`src/rtl/oserdes_mem_burst_if.sv`:
```
// Write-data stream between the write-data FIFO and the burst formatter.
// Latency: none, wires only.
// Backpressure: wr_ready from the formatter; a beat moves when wr_valid & wr_ready.
interface oserdes_mem_burst_if #(
    parameter int NLANES = 8
);
    logic [NLANES*4-1:0] wr_data;
    logic                wr_valid;
    logic                wr_ready;

    modport master (output wr_data, output wr_valid, input wr_ready);
    modport slave  (input wr_data, input wr_valid, output wr_ready);
endinterface

```
`src/rtl/oserdes_mem_burst.sv`:
```
// Burst formatter: stream beats -> per-lane 4-bit din/tin nibbles with driven pre/postamble.
// Latency: start to first data nibble on din_o is PRE_CYCLES+1 cycles; outputs one cycle behind state.
// Backpressure: wr_ready high only in DATA; stalls drive zeros and set sticky underrun.
// Optional strobe lane (dqs_din_o/dqs_tin_o) is built when OSERDES_MEM_BURST_DQS_EN is defined.
module oserdes_mem_burst #(
    parameter int NLANES      = 8,
    parameter int LEN_W       = 6,
    parameter int PRE_CYCLES  = 1,
    parameter int POST_CYCLES = 1
) (
    input  logic                clk,
    input  logic                rst,
    input  logic                start_i,
    input  logic [LEN_W-1:0]    burst_len_i,
    oserdes_mem_burst_if.slave  wr_if,
    output logic [NLANES*4-1:0] din_o,
    output logic [NLANES*4-1:0] tin_o,
    output logic                busy_o,
    output logic                done_o,
`ifdef OSERDES_MEM_BURST_DQS_EN
    output logic [3:0]          dqs_din_o,
    output logic [3:0]          dqs_tin_o,
`endif
    output logic                underrun_o
);
    localparam int          DW      = NLANES * 4;
    localparam int          CNT_W   = LEN_W + 1;
    localparam logic [3:0]  PRE_LD  = 4'(PRE_CYCLES - 1);
    localparam logic [3:0]  POST_LD = 4'(POST_CYCLES - 1);

    typedef enum logic [1:0] {
        S_IDLE,
        S_PRE,
        S_DATA,
        S_POST
    } state_t;

    state_t              state_q;
    logic [CNT_W-1:0]    beat_cnt_q;
    logic [3:0]          phase_q;
    logic                fin_q;      // POST just ended; done fires with the tin release
    logic [DW-1:0]       din_q;
    logic [DW-1:0]       tin_q;
    logic                done_q;
    logic                underrun_q;
`ifdef OSERDES_MEM_BURST_DQS_EN
    logic [3:0]          dqs_din_q;
    logic [3:0]          dqs_tin_q;
`endif

    logic [CNT_W-1:0]    beat_ld_d;

    // A zero length request means the full 2**LEN_W beats.
    assign beat_ld_d = (burst_len_i == '0) ? {1'b1, {LEN_W{1'b0}}} : {1'b0, burst_len_i};

    assign wr_if.wr_ready = (state_q == S_DATA);
    assign busy_o         = (state_q != S_IDLE);
    assign din_o          = din_q;
    assign tin_o          = tin_q;
    assign done_o         = done_q;
    assign underrun_o     = underrun_q;
`ifdef OSERDES_MEM_BURST_DQS_EN
    assign dqs_din_o      = dqs_din_q;
    assign dqs_tin_o      = dqs_tin_q;
`endif

    // Burst FSM with registered lane outputs derived from the current state.
    always_ff @(posedge clk) begin
        if (rst) begin
            state_q    <= S_IDLE;
            beat_cnt_q <= '0;
            phase_q    <= '0;
            fin_q      <= 1'b0;
            din_q      <= '0;
            tin_q      <= '1;
            done_q     <= 1'b0;
            underrun_q <= 1'b0;
`ifdef OSERDES_MEM_BURST_DQS_EN
            dqs_din_q  <= 4'b0000;
            dqs_tin_q  <= 4'b1111;
`endif
        end else begin
            done_q <= fin_q;
            fin_q  <= 1'b0;
            din_q  <= '0;
            tin_q  <= '0;
`ifdef OSERDES_MEM_BURST_DQS_EN
            dqs_din_q <= 4'b0000;
            dqs_tin_q <= 4'b0000;
`endif
            case (state_q)
                S_IDLE: begin
                    tin_q <= '1;
`ifdef OSERDES_MEM_BURST_DQS_EN
                    dqs_tin_q <= 4'b1111;
`endif
                    if (start_i) begin
                        beat_cnt_q <= beat_ld_d;
                        phase_q    <= PRE_LD;
                        underrun_q <= 1'b0;
                        state_q    <= S_PRE;
                    end
                end
                S_PRE: begin
                    if (phase_q == 4'd0) begin
                        state_q <= S_DATA;
                    end else begin
                        phase_q <= phase_q - 4'd1;
                    end
                end
                S_DATA: begin
`ifdef OSERDES_MEM_BURST_DQS_EN
                    // Strobe toggles whether or not a beat moves; D1 (bit 0) is low.
                    dqs_din_q <= 4'b1010;
`endif
                    if (wr_if.wr_valid) begin
                        din_q      <= wr_if.wr_data;
                        beat_cnt_q <= beat_cnt_q - CNT_W'(1);
                        if (beat_cnt_q == CNT_W'(1)) begin
                            phase_q <= POST_LD;
                            state_q <= S_POST;
                        end
                    end else begin
                        underrun_q <= 1'b1;
                    end
                end
                S_POST: begin
                    if (phase_q == 4'd0) begin
                        fin_q   <= 1'b1;
                        state_q <= S_IDLE;
                    end else begin
                        phase_q <= phase_q - 4'd1;
                    end
                end
                default: state_q <= S_IDLE;
            endcase
        end
    end
endmodule

```
`src/flat_wrapper.sv`:
```
// flat-port wrapper written by rule: the top's interface ports become plain ports
module oserdes_mem_burst_flat 
#(
    parameter int NLANES      = 8,
    parameter int LEN_W       = 6,
    parameter int PRE_CYCLES  = 1,
    parameter int POST_CYCLES = 1
)
  (clk, rst, start_i, burst_len_i, din_o, tin_o, busy_o, done_o, underrun_o, wr_if_wr_data, wr_if_wr_valid, wr_if_wr_ready);
  oserdes_mem_burst_if #(.NLANES(NLANES)) wr_if_i ();
  input  logic clk;
  input  logic rst;
  input  logic start_i;
  input  logic [LEN_W-1:0] burst_len_i;
  output logic [NLANES*4-1:0] din_o;
  output logic [NLANES*4-1:0] tin_o;
  output logic busy_o;
  output logic done_o;
  output logic underrun_o;
  input wire logic [$bits(wr_if_i.wr_data)-1:0] wr_if_wr_data;
  input wire logic [$bits(wr_if_i.wr_valid)-1:0] wr_if_wr_valid;
  output wire logic [$bits(wr_if_i.wr_ready)-1:0] wr_if_wr_ready;
  assign wr_if_i.wr_data = wr_if_wr_data;
  assign wr_if_i.wr_valid = wr_if_wr_valid;
  assign wr_if_wr_ready = wr_if_i.wr_ready;
  oserdes_mem_burst #(.NLANES(NLANES), .LEN_W(LEN_W), .PRE_CYCLES(PRE_CYCLES), .POST_CYCLES(POST_CYCLES)) u_core (.clk(clk), .rst(rst), .start_i(start_i), .burst_len_i(burst_len_i), .wr_if(wr_if_i), .din_o(din_o), .tin_o(tin_o), .busy_o(busy_o), .done_o(done_o), .underrun_o(underrun_o));
endmodule
```
`config.mk`:
```
export PLATFORM = ihp-sg13g2
export DESIGN_NAME = oserdes_mem_burst_flat
export DESIGN_NICKNAME = d
export VERILOG_FILES = /design/src/rtl/oserdes_mem_burst_if.sv /design/src/rtl/oserdes_mem_burst.sv /design/src/flat_wrapper.sv
export SDC_FILE = /design/constraint.sdc
export NUM_CORES = 1
export LEC_CHECK = 0
export BUFFER_PORTS_ARGS = -buffer_cell sg13g2_buf_2
export CELL_PAD_IN_SITES_DETAIL_PLACEMENT = 1
export CELL_PAD_IN_SITES_GLOBAL_PLACEMENT = 2
export CORE_MARGIN = 20
export CORE_UTILIZATION = 32
export CTS_BUF_LIST = sg13g2_buf_16
export DETAILED_ROUTE_END_ITERATION = 10
export PLACE_DENSITY = 0.88
export SETUP_SLACK_MARGIN = 0.4
export SYNTH_ARGS = -nofsm -noshare
export SYNTH_HDL_FRONTEND = slang
export SYNTH_SLANG_ARGS = --single-unit
```
`constraint.sdc`:
```
create_clock -name clk -period 2.29 [get_ports clk]
set_input_delay 0 -clock clk [delete_from_list [all_inputs] [get_ports clk]]
set_output_delay 0 -clock clk [all_outputs]
set_load 0.05 [all_outputs]
```
==> results_dict.tcl, run 1 <==
set metrics [dict create \
    synth_comb_area_leader "simple AND/OR/NAND/NOR gates" \
    yosysWarnings 1 \
    vias_per_cell 4.59 \
    synth_seq_cells 49 \
    n_antenna_cell 0 \
    fmax_mhz 773 \
    total_leakage_power_nw 370 \
    wirelength_um 10300 \
    io_pins 110 \
    rows 28 \
    fin_area_um2 6010 \
    timing.final.crit_period_ns 1.29 \
    dieArea_um2 23100 \
    synth_common_cells "dfrbpq_1 (49), and2_1 (37), buf_1 (33)" \
    critical_path.top_delay_family "simple AND/OR/NAND/NOR gates" \
    hold_violations 0 \
    hpwl_um 7560 \
    yosysMostFrequentCell "dfrbpq_1" \
    drcViolationCount 0 \
    core-area_um2 11800 \
    post_cts_resized 0 \
    holdCritPathClass "input pin to flop" \
    nets 433 \
    insertion_delay_ns 0.16 \
    syn_area_um2 4010 \
    slowest_delay_ns 0.23 \
    synth_seq_area_share_pct 59.9 \
    crit_required_ns 2.33 \
    tightest_slew_ns 0.197 \
    htree_levels 3 \
    crit_arrival_ns 1.33 \
    min_period_over_period_pct 56.5 \
    clk_pin_slew_ns 0.03 \
    initial_utilization_pct 34.0 \
    fin_cells 396 \
    synth-xor-area-share_pct 0.362 \
    cp_num_buf_inv 3 \
    multi_input_area_um2 1140 \
    cts.sinks 49 \
    cts_tree "built" \
    globalRoute.busiestLayer "Metal2" \
    synth_top_area_share_pct 59.9 \
    yosys.area_share.simple_pct 18.5 \
    grt_max_degree 9 \
    antenna_found_initial 0 \
    place_inst 347 \
    crit_type "flop to flop" \
    numCtsBuffers 9 \
    synth-main-ff-cell "dfrbpq_1" \
    slew_violations 0 \
    gr-usage-metal2_pct 17.8 \
    die_height_um 152 \
    dpl_cell_area_um2 5020 \
    grt_util_all_layers_pct 6.06 \
    maxCapViolations 0 \
    yosysUniqueCellTypes 31 \
    cp-end-kind "flop" \
    drive_gt1_share_pct 31.3 \
    rsz0062_at_grt "no" \
    finish.utilization_pct 51.0 \
    clockBufferDepth 2 \
    muxShareOfSynthArea_pct 0.453 \
    n_fill_cell 791 \
    grt_pass1_wl_um 15300 \
    setup_viol 0 \
    fp.dieW_um 152 \
    grt_pass1_vias 1978 \
    antenna_left 0 \
    syn_to_final_growth_pct 49.9 \
    vias 1819 \
    overflow 0 \
    drv_fanout 0 \
    port_buffers 109 \
    peakVddDrop_v 0.00431 \
    path_cells "nand2b_2 -> inv_4 -> and3_1 -> buf_1 -> buf_1 -> and2_1" \
    routedWlPerCell_um 25.9 \
    first_iter_violations 55 \
    cts-root-buf "buf_16" \
    startpoint_type "flop" \
    synth_area_leaders "dfrbpq_1 (60%), and2_1 (8.4%), buf_1 (6.0%), o21ai_1 (4.3%), buf_16 (3.4%)" \
    outcome "finished, final reports clean" \
    use_metal3_pct 7.69 \
    postCtsSetupBuffers 0 \
    register_area_um2 2400 \
    maxSlewHeadroom_pct 92.1 \
    setup_tns_ns 0 \
    gp_congestion 0.601 \
    p_per_area_nw_per_um2 437 \
    gr-usage-metal4_pct 0 \
    crit_fanout 8 \
    drtPass1Iterations 4 \
    yosysTopAreaCell "dfrbpq_1" \
    critPathSlowestCell "dfrbpq_1" \
    crit_top_cell "buf_1" \
    syn_inst 216 \
    avgSynthCellArea_um2 18.6 \
    final.setup_skew_ns 0.00374 \
    synth_compound_area_share_pct 9.05 \
    num_tap_cells 0 \
]
==> routing by layer <==
| layer | up-vias | routed length [um] |
|---|---|---|
| Metal1 | 1021 | - |
| Metal2 | 794 | 6470 |
| Metal3 | 4 | 3780 |
| Metal4 | 0 | 7 |
| Metal5 | - | 0 |
==> tightest hold or removal path: cells and delay by family <==
family	cells	cell delay [ns]
AO/OA/AOI/OAI	2	0.14
buffers and inverters	1	0.06
==> sequential cells by signal, indices dropped and copies added (netlist names) <==
register           cells
u_core.state_q         2
u_core.underrun_o      1
u_core.tin_o           1
u_core.beat_cnt_q      7
u_core.done_o          1
u_core.phase_q         4
u_core.fin_q           1
u_core.din_o          32
==> cells in the final DEF, fill, tap and decap left out <==
| cell | instances |
|---|---|
| buf_2 | 109 |
| dfrbpq_1 | 49 |
| tiehi | 49 |
| and2_1 | 37 |
| dlygate4sd3_1 | 33 |
| o21ai_1 | 19 |
| inv_1 | 15 |
| nand2_1 | 12 |
| buf_1 | 12 |
| nor2_1 | 11 |
| buf_16 | 9 |
| a21oi_1 | 8 |
| nor3_1 | 3 |
| a21o_1 | 3 |
| nand2b_1 | 3 |
| a221oi_1 | 3 |
| nand2b_2 | 2 |
| or2_1 | 2 |
| and3_1 | 2 |
| or4_1 | 2 |
| a22oi_1 | 2 |
| nor2b_1 | 2 |
| inv_4 | 1 |
| nor4_1 | 1 |
| or3_1 | 1 |
| nor2_2 | 1 |
| nor4_2 | 1 |
| a21oi_2 | 1 |
| nand3_1 | 1 |
| mux2_1 | 1 |
| xnor2_1 | 1 |
==> worst paths after layout <==
check             depth (start not counted)                           start  slack, ns                                 to
hold / removal                            3                  burst_len_i[5]       0.08  u_core.beat_cnt_q[5]$_SDFFE_PP0P_
setup reg to reg                          6  u_core.state_q[0]$_SDFFE_PP0P_        1.0         u_core.din_o[1]$_SDFF_PP0_
setup / recovery                          6  u_core.state_q[0]$_SDFFE_PP0P_        1.0         u_core.din_o[1]$_SDFF_PP0_
hold reg to reg                           1         u_core.fin_q$_SDFF_PP0_       0.26           u_core.done_o$_SDFF_PP0_
==> power breakdown <==
part           switching (mW)  internal (mW)  total, mW
registers              0.0278           1.23       1.25
logic                   0.350          0.174      0.524
clock network           0.265          0.580      0.845
==> timing repair <==
action,in CTS,in global routing
hold endpoints to repair,34,0
hold buffers,33,0
endpoints found under the setup margin,0,0
==> cell type report <==
class,count,share of cell area [%]
Clock buffer,9,6.79
Sequential cell,49,39.9
Inverter,9,0.906
Multi-Input combinational cell,119,18.9
Tie cell,49,5.92
Clock inverter,7,0.634
Timing Repair Buffer,154,26.9
==> kinds of logic (layout without fill, tap and decap cells) <==
logic type,Yosys count,count (layout)
multiplexers,1,1
AND/OR/NAND/NOR,81,81
flip-flops,49,49
other,1,49
buffers and inverters,47,179
XOR/XNOR,1,1
AO/OA/AOI/OAI,36,36
==> stage by stage <==
step                power, mW  setup slack, ns  hold WS, ns
finish                   2.62            0.996       0.0814
global route             2.71            0.850       0.0806
CTS                      2.64             1.00       0.0725
detailed placement       1.75             1.01        0.152
global placement         1.75             1.07        0.150
floorplan                1.63             1.35       0.0865
Power figures use the tool's default switching activity.
==> run 2: changes to the inputs <==
Settings changed: ABC_AREA set to 1, CORE_UTILIZATION 32 to 26, PLACE_DENSITY 0.88 to 0.78.
Clock period 2.29 ns to 1.1 ns, I/O delays scaled along.
==> run 2 against run 1 <==
Effect of this change: total power rose to 3.1 times the previous value; highest routed layer unchanged; non-clock buffer count up 47; first-iteration DRC count grew 9.1%; core utilization increased by 0.56 points; largest cell class is now non-clock buffers; critical endpoint is now u_core.beat_cnt_q[6]$_SDFFE_PP0P_.
==> results_dict.tcl, run 2 <==
set metrics [dict create \
    p_sw_mw 2.50 \
    synth_seq_cells 49 \
    syn_to_final_growth_pct 89.4 \
    p_int_mw 5.52 \
    routedWlPerCell_um 26.3 \
    place_inst 363 \
    synth_comb_area_leader "simple AND/OR/NAND/NOR gates" \
    overflow 0 \
    synth_top_area_share_pct 61.7 \
    avgSynthCellArea_um2 17.1 \
    outcome "finished, final reports clean" \
    syn_area_um2 3890 \
    cp-end-kind "flop" \
    yosysTopAreaCell "dfrbpq_1" \
    slowest_delay_ns 0.18 \
    initial_utilization_pct 27.2 \
    antenna_found_initial 0 \
    rows 31 \
    maxSlewHeadroom_pct 93.2 \
    share_comb_of_total_power_pct 42.5 \
    nets 492 \
    p_per_area_nw_per_um2 1090 \
    clkPwrFrac_pct 21.9 \
    cts-root-buf "buf_16" \
    min_period_over_period_pct 87.2 \
    insertion_delay_ns 0.16 \
    clockBufferDepth 2 \
    timing.final.crit_period_ns 0.960 \
    setup_viol 0 \
    layout_common_cells "buf_2 (109), tiehi (49), dfrbpq_1 (38)" \
    htree_levels 3 \
    io_pins 110 \
    vias 2069 \
    drcViolationCount 0 \
    r2r_start "u_core.beat_cnt_q[5]$_SDFFE_PP0P_" \
    fin_cells 455 \
    tightest_slew_ns 0.170 \
    crit_fanout 2 \
    synth_seq_area_share_pct 61.7 \
    port_buffers 109 \
    timing.rr.end "u_core.beat_cnt_q[6]$_SDFFE_PP0P_" \
    total_leakage_power_nw 464 \
    cts.sinks 49 \
    grt_max_degree 9 \
    final_common_cell "buf_2" \
    sequentialPowerShare_pct 35.6 \
    grt_pass1_wl_um 16400 \
    highest_layer "Metal4" \
    switching_share_pct 31.2 \
    synth_common_cells "dfrbpq_1 (49), nor2b_1 (36), buf_1 (32)" \
    dieArea_um2 26300 \
    drv_fanout 0 \
    antenna_left 0 \
    regToRegSetupSlack_ns 0.14 \
    largest_reg_flops 32 \
    startpoint_type "flop" \
    grt_pass1_vias 2276 \
    path_cells "inv_2 -> nand2_2 -> buf_2 -> buf_2 -> buf_2 -> nor2_2 -> xnor2_1 -> nand2_1 -> a21oi_1" \
    synth-xor-area-share_pct 0.747 \
    crit_arrival_ns 1.00 \
    cts_tree "built" \
    crit_top_cell "buf_2" \
    fp.dieW_um 162 \
    muxShareOfSynthArea_pct 0 \
    crit_required_ns 1.14 \
    syn_inst 227 \
    core-area_um2 14300 \
    rsz0062_at_grt "yes" \
    die_height_um 162 \
    holdCritPathClass "input pin to flop" \
    drtPass1Iterations 4 \
    synth-main-ff-cell "dfrbpq_1" \
    hold_violations 0 \
    fmax_mhz 1040 \
    routedLengthmetal2_um 6620 \
    yosysWarnings 1 \
    synth_area_leaders "dfrbpq_1 (62%), nor2b_1 (8.4%), buf_1 (6.0%), nand2_1 (4.7%), a21oi_1 (3.5%)" \
    slew_violations 0 \
    clk_pin_slew_ns 0.02 \
    yosysMostFrequentCell "dfrbpq_1" \
    first_iter_violations 60 \
    hpwl_um 7550 \
    n_antenna_cell 0 \
    drive_gt1_share_pct 45.3 \
    wirelength_um 12000 \
    setup_tns_ns 0 \
    ff2ff_path_depth 9 \
    crit_end "u_core.beat_cnt_q[6]$_SDFFE_PP0P_" \
    yosysUniqueCellTypes 23 \
    power_mw 8.02 \
    grt_util_all_layers_pct 5.67 \
    peakVddDrop_v 0.0351 \
    critPathSlowestCell "dfrbpq_2" \
    crit_type "flop to flop" \
    final.setup_skew_ns 0.00198 \
    vias_per_cell 4.55 \
    yosys.area_share.simple_pct 20.0 \
    maxCapViolations 0 \
    synth_compound_area_share_pct 6.95 \
    metal4_wirelength_um 50 \
    startpoint "u_core.beat_cnt_q[5]$_SDFFE_PP0P_" \
    num_tap_cells 0 \
    metal3_length_um 5290 \
    numCtsBuffers 9 \
    gp_congestion 0.588 \
]
-- run 2: changes by cell type after synthesis, moves of 3 or more --
cell / delta
buf_16: -3
inv_1: +7
nor2b_1: +34
nand3_1: +5
buf_4: +4
inv_2: +3
and2_1: -37
a21oi_1: +7
a221oi_1: -3
o21ai_1: -7
nand2_1: +13
-- run 2: critical path, delay by kind of cell, from the launching register on --
kind / cells / cell delay [ns]
buffers and inverters: 4 / 0.28
flip-flops: 1 / 0.18
XOR/XNOR: 1 / 0.10
AO/OA/AOI/OAI: 1 / 0.07
AND/OR/NAND/NOR: 3 / 0.21
-- run 2: layer usage --
layer / vias to the layer above / track usage [%]
Metal4: 0 / 0
Metal5: - / 0
Metal2: 925 / 13.7
Metal3: 15 / 9.43
Metal1: 1129 / -
-- run 2: final cells by class --
type                    instances  area (um^2)
fillers                       922         6920
repair buffers                201         2790
flip-flops and latches         49         2420
multi-input cells             122         1220
clock buffers                   9          408
tie cells                      49          356
inverters                      18          131
clock inverters                 7         38.1
-- run 2: power groups by stage --
stage | Clock (mW) | Sequential (mW) | Combinational [mW]
after floorplan | 0 | 2.98 | 1.47
after global placement | 0 | 2.85 | 2.08
after detailed placement | 0 | 2.86 | 2.10
after CTS | 1.79 | 2.85 | 2.88
after global routing | 1.86 | 2.87 | 3.58
final | 1.76 | 2.86 | 3.40
-- run 2: worst min path at each step --
| stage | from | end | slack, ns | cells past startpoint |
|---|---|---|---|---|
| detailed placement | wr_if_wr_data[14] | u_core.din_o[14]$_SDFF_PP0_ | 0.15 | 2 |
| global route | rst | u_core.beat_cnt_q[1]$_SDFFE_PP0P_ | 0.03 | 2 |
| CTS | rst | u_core.underrun_o$_SDFFE_PP0P_ | 0.03 | 2 |
| global placement | wr_if_wr_data[14] | u_core.din_o[14]$_SDFF_PP0_ | 0.15 | 2 |
| finish | rst | u_core.beat_cnt_q[1]$_SDFFE_PP0P_ | 0.04 | 2 |
| floorplan | rst | u_core.beat_cnt_q[0]$_SDFFE_PP0P_ | 0.05 | 1 |
-- run 2: timing repair --
action,in CTS,in global routing
setup endpoints to repair,63,71
pin swaps,18,8
hold endpoints to repair,32,0
setup buffers,33,11
resized for setup,80,49
hold buffers,32,0
-- run 2: kinds of logic (layout without fill, tap and decap cells) --
family	count (synthesis)	after routing
DFF	49	49
buffers and inverters	55	235
other	1	49
AOI/OAI and AO/OA	29	29
and+or+nand+nor	91	91
xor gates and xnor gates	2	2
-- run 2: metrics by stage --
| step | cell area, um^2 | hold WS (ns) | setup slack (ns) | util (%) |
|---|---|---|---|---|
| floorplan | 4280 | 0.0527 | 0.219 | - |
| global placement | 5080 | 0.153 | 0.142 | 35.6 |
| CTS | 6790 | 0.0289 | 0.209 | 47.6 |
| detailed placement | 5080 | 0.154 | 0.112 | 35.6 |
| finish | 7360 | 0.0353 | 0.140 | 51.5 |
| global route | 7360 | 0.0317 | 0.0824 | 51.5 |
==> run 3: changes to the inputs <==
Settings changed: BUFFER_PORTS_ARGS -buffer_cell sg13g2_buf_2 to -buffer_cell sg13g2_buf_4, CORE_ASPECT_RATIO set to 0.8, GPL_ROUTABILITY_DRIVEN set to 1.
==> run 3 against run 2 <==
Effect of this change: total power is 0.39% lower; register-to-register slack improved by 0.05 ns; flip-flop and latch count unchanged; sequential power barely moved; critical path type unchanged; die area up 0.23%; worst hold slack worse by 0.021 ns.
==> results_dict.tcl, run 3 (same netlist as run 2, synthesis figures left out) <==
set metrics [dict create \
    setup_slack_ns 0.187 \
    timing.final.crit_period_ns 0.913 \
    overflow 0 \
    clk_pin_slew_ns 0.02 \
    path_depth 6 \
    insertion_delay_ns 0.16 \
    setup_tns_ns 0 \
    slew_violations 0 \
    rows 28 \
    fmax_mhz 1090 \
    whs_ns 0.0143 \
    startpoint_type "flop" \
    n_antenna_cell 0 \
    hpwl_um 7840 \
    antenna_found_initial 0 \
    gp_congestion 0.589 \
    final_common_cell "buf_4" \
    vias 1995 \
    wirelength_um 11900 \
    cts.sinks 49 \
    grt_pass1_wl_um 16900 \
    timing.rr.end "u_core.phase_q[2]$_SDFFE_PP0P_" \
    rsz0062_at_grt "yes" \
    holdCritPathClass "input pin to flop" \
    maxCapViolations 0 \
    htree_levels 3 \
    cts_tree "built" \
    first_iter_violations 83 \
    cp-end-kind "flop" \
    slowest_delay_ns 0.21 \
    regToRegSetupSlack_ns 0.19 \
    critical_path.top_delay_family "buffers and inverters" \
    io_pins 110 \
    layout_common_cells "buf_4 (97), tiehi (49), dfrbpq_1 (38)" \
    crit_arrival_ns 0.96 \
    vias_per_cell 4.46 \
    numCtsBuffers 9 \
    min-delay-start "rst" \
    syn_to_final_growth_pct 97.8 \
    drv_fanout 0 \
    outcome "finished, final reports clean" \
    final.setup_skew_ns 0.00319 \
    routedWlPerCell_um 26.7 \
    dpl_worst_slack_ns 0.0521 \
    holdPathEnd "u_core.beat_cnt_q[1]$_SDFFE_PP0P_" \
    dieArea_um2 26400 \
    nets 484 \
    grt_pass1_vias 2225 \
    port_buffers 109 \
    drive_gt1_share_pct 47.4 \
    antenna_left 0 \
    clockBufferDepth 2 \
    total_leakage_power_nw 463 \
    p_per_area_nw_per_um2 1040 \
    core-area_um2 14400 \
    peakVddDrop_v 0.0140 \
    num_tap_cells 0 \
    die_height_um 149 \
    cp_num_buf_inv 3 \
    grt_max_degree 9 \
    crit_fanout 5 \
    path_cells "buf_2 -> nand3_1 -> nand3_1 -> buf_4 -> buf_2 -> a21oi_2" \
    fp.dieW_um 177 \
    tightest_slew_ns 0.217 \
    largest_reg_flops 32 \
    drcViolationCount 0 \
    setup_viol 0 \
    ff2ff_path_depth 6 \
    crit_required_ns 1.14 \
    r2r_start "u_core.state_q[0]$_SDFFE_PP0P_" \
    min_period_over_period_pct 83.0 \
    hold_depth 2 \
    hold_violations 0 \
    maxSlewHeadroom_pct 91.4 \
    cts-root-buf "buf_16" \
    initial_utilization_pct 26.9 \
    critPathSlowestCell "dfrbpq_2" \
    grt_util_all_layers_pct 6.01 \
    drtPass1Iterations 4 \
    crit_type "flop to flop" \
]
-- run 3: through the flow --
step	cells	total power [mW]	utilization, %	instance area, um^2
2_1_floorplan	275	4.45	-	4280
3_3_place_gp	365	5.19	39.4	5680
3_5_place_dp	365	5.20	39.4	5680
4_1_cts	440	7.69	50.4	7270
5_1_grt	447	8.28	53.3	7690
6_report	447	7.99	53.3	7690
-- run 3: worst reg2reg max path: cells and delay by family (launching register included) --
kind	cells	stage delay, ns
buffers and inverters	3	0.31
AND/OR/NAND/NOR	2	0.24
flip-flops	1	0.21
AO/OA/AOI/OAI	1	0.05
-- run 3: how the worst max path moves through the flow --
stage | slack [ns] | to | start
2_1_floorplan | 0.22 | u_core.phase_q[0]$_SDFFE_PP0P_ | u_core.state_q[0]$_SDFFE_PP0P_
3_3_place_gp | 0.06 | u_core.din_o[19]$_SDFF_PP0_ | u_core.state_q[1]$_SDFFE_PP0P_
3_5_place_dp | 0.05 | u_core.din_o[23]$_SDFF_PP0_ | u_core.state_q[1]$_SDFFE_PP0P_
4_1_cts | 0.21 | u_core.din_o[10]$_SDFF_PP0_ | u_core.state_q[1]$_SDFFE_PP0P_
5_1_grt | 0.13 | u_core.phase_q[0]$_SDFFE_PP0P_ | u_core.phase_q[1]$_SDFFE_PP0P_
6_report | 0.19 | u_core.phase_q[2]$_SDFFE_PP0P_ | u_core.state_q[0]$_SDFFE_PP0P_
-- run 3: repair_timing --
| item | 4_1_cts | 5_1_grt |
|---|---|---|
| setup endpoints to repair | 78 | 64 |
| gates resized for setup | 81 | 45 |
| pin swaps | 17 | 16 |
| setup buffers | 26 | 7 |
| hold buffers | 33 | 0 |
| gates cloned | 0 | 0 |
| hold endpoints to repair | 33 | 0 |
-- run 3: final cells by class --
cell class,instances,area [um^2]
Inverter,18,134
Clock buffer,9,408
Clock inverter,7,38.1
Multi-Input combinational cell,122,1260
Tie cell,49,356
Timing Repair Buffer,193,3080
Fill cell,915,6740
Sequential cell,49,2420
-- run 3: where the power goes --
| part | internal [mW] | switching [mW] | total, mW |
|---|---|---|---|
| Combinational | 1.56 | 1.79 | 3.35 |
| Sequential | 2.75 | 0.117 | 2.87 |
| Clock | 1.21 | 0.553 | 1.76 |
| Total | 5.52 | 2.46 | 7.99 |
-- run 3: metal layers --
metal,routed length (um),vias to the layer above,global-route usage [%]
Metal1,-,1110,-
Metal2,6660,868,15.4
Metal3,5210,17,9.41
Metal4,65,0,0
Metal5,0,-,0
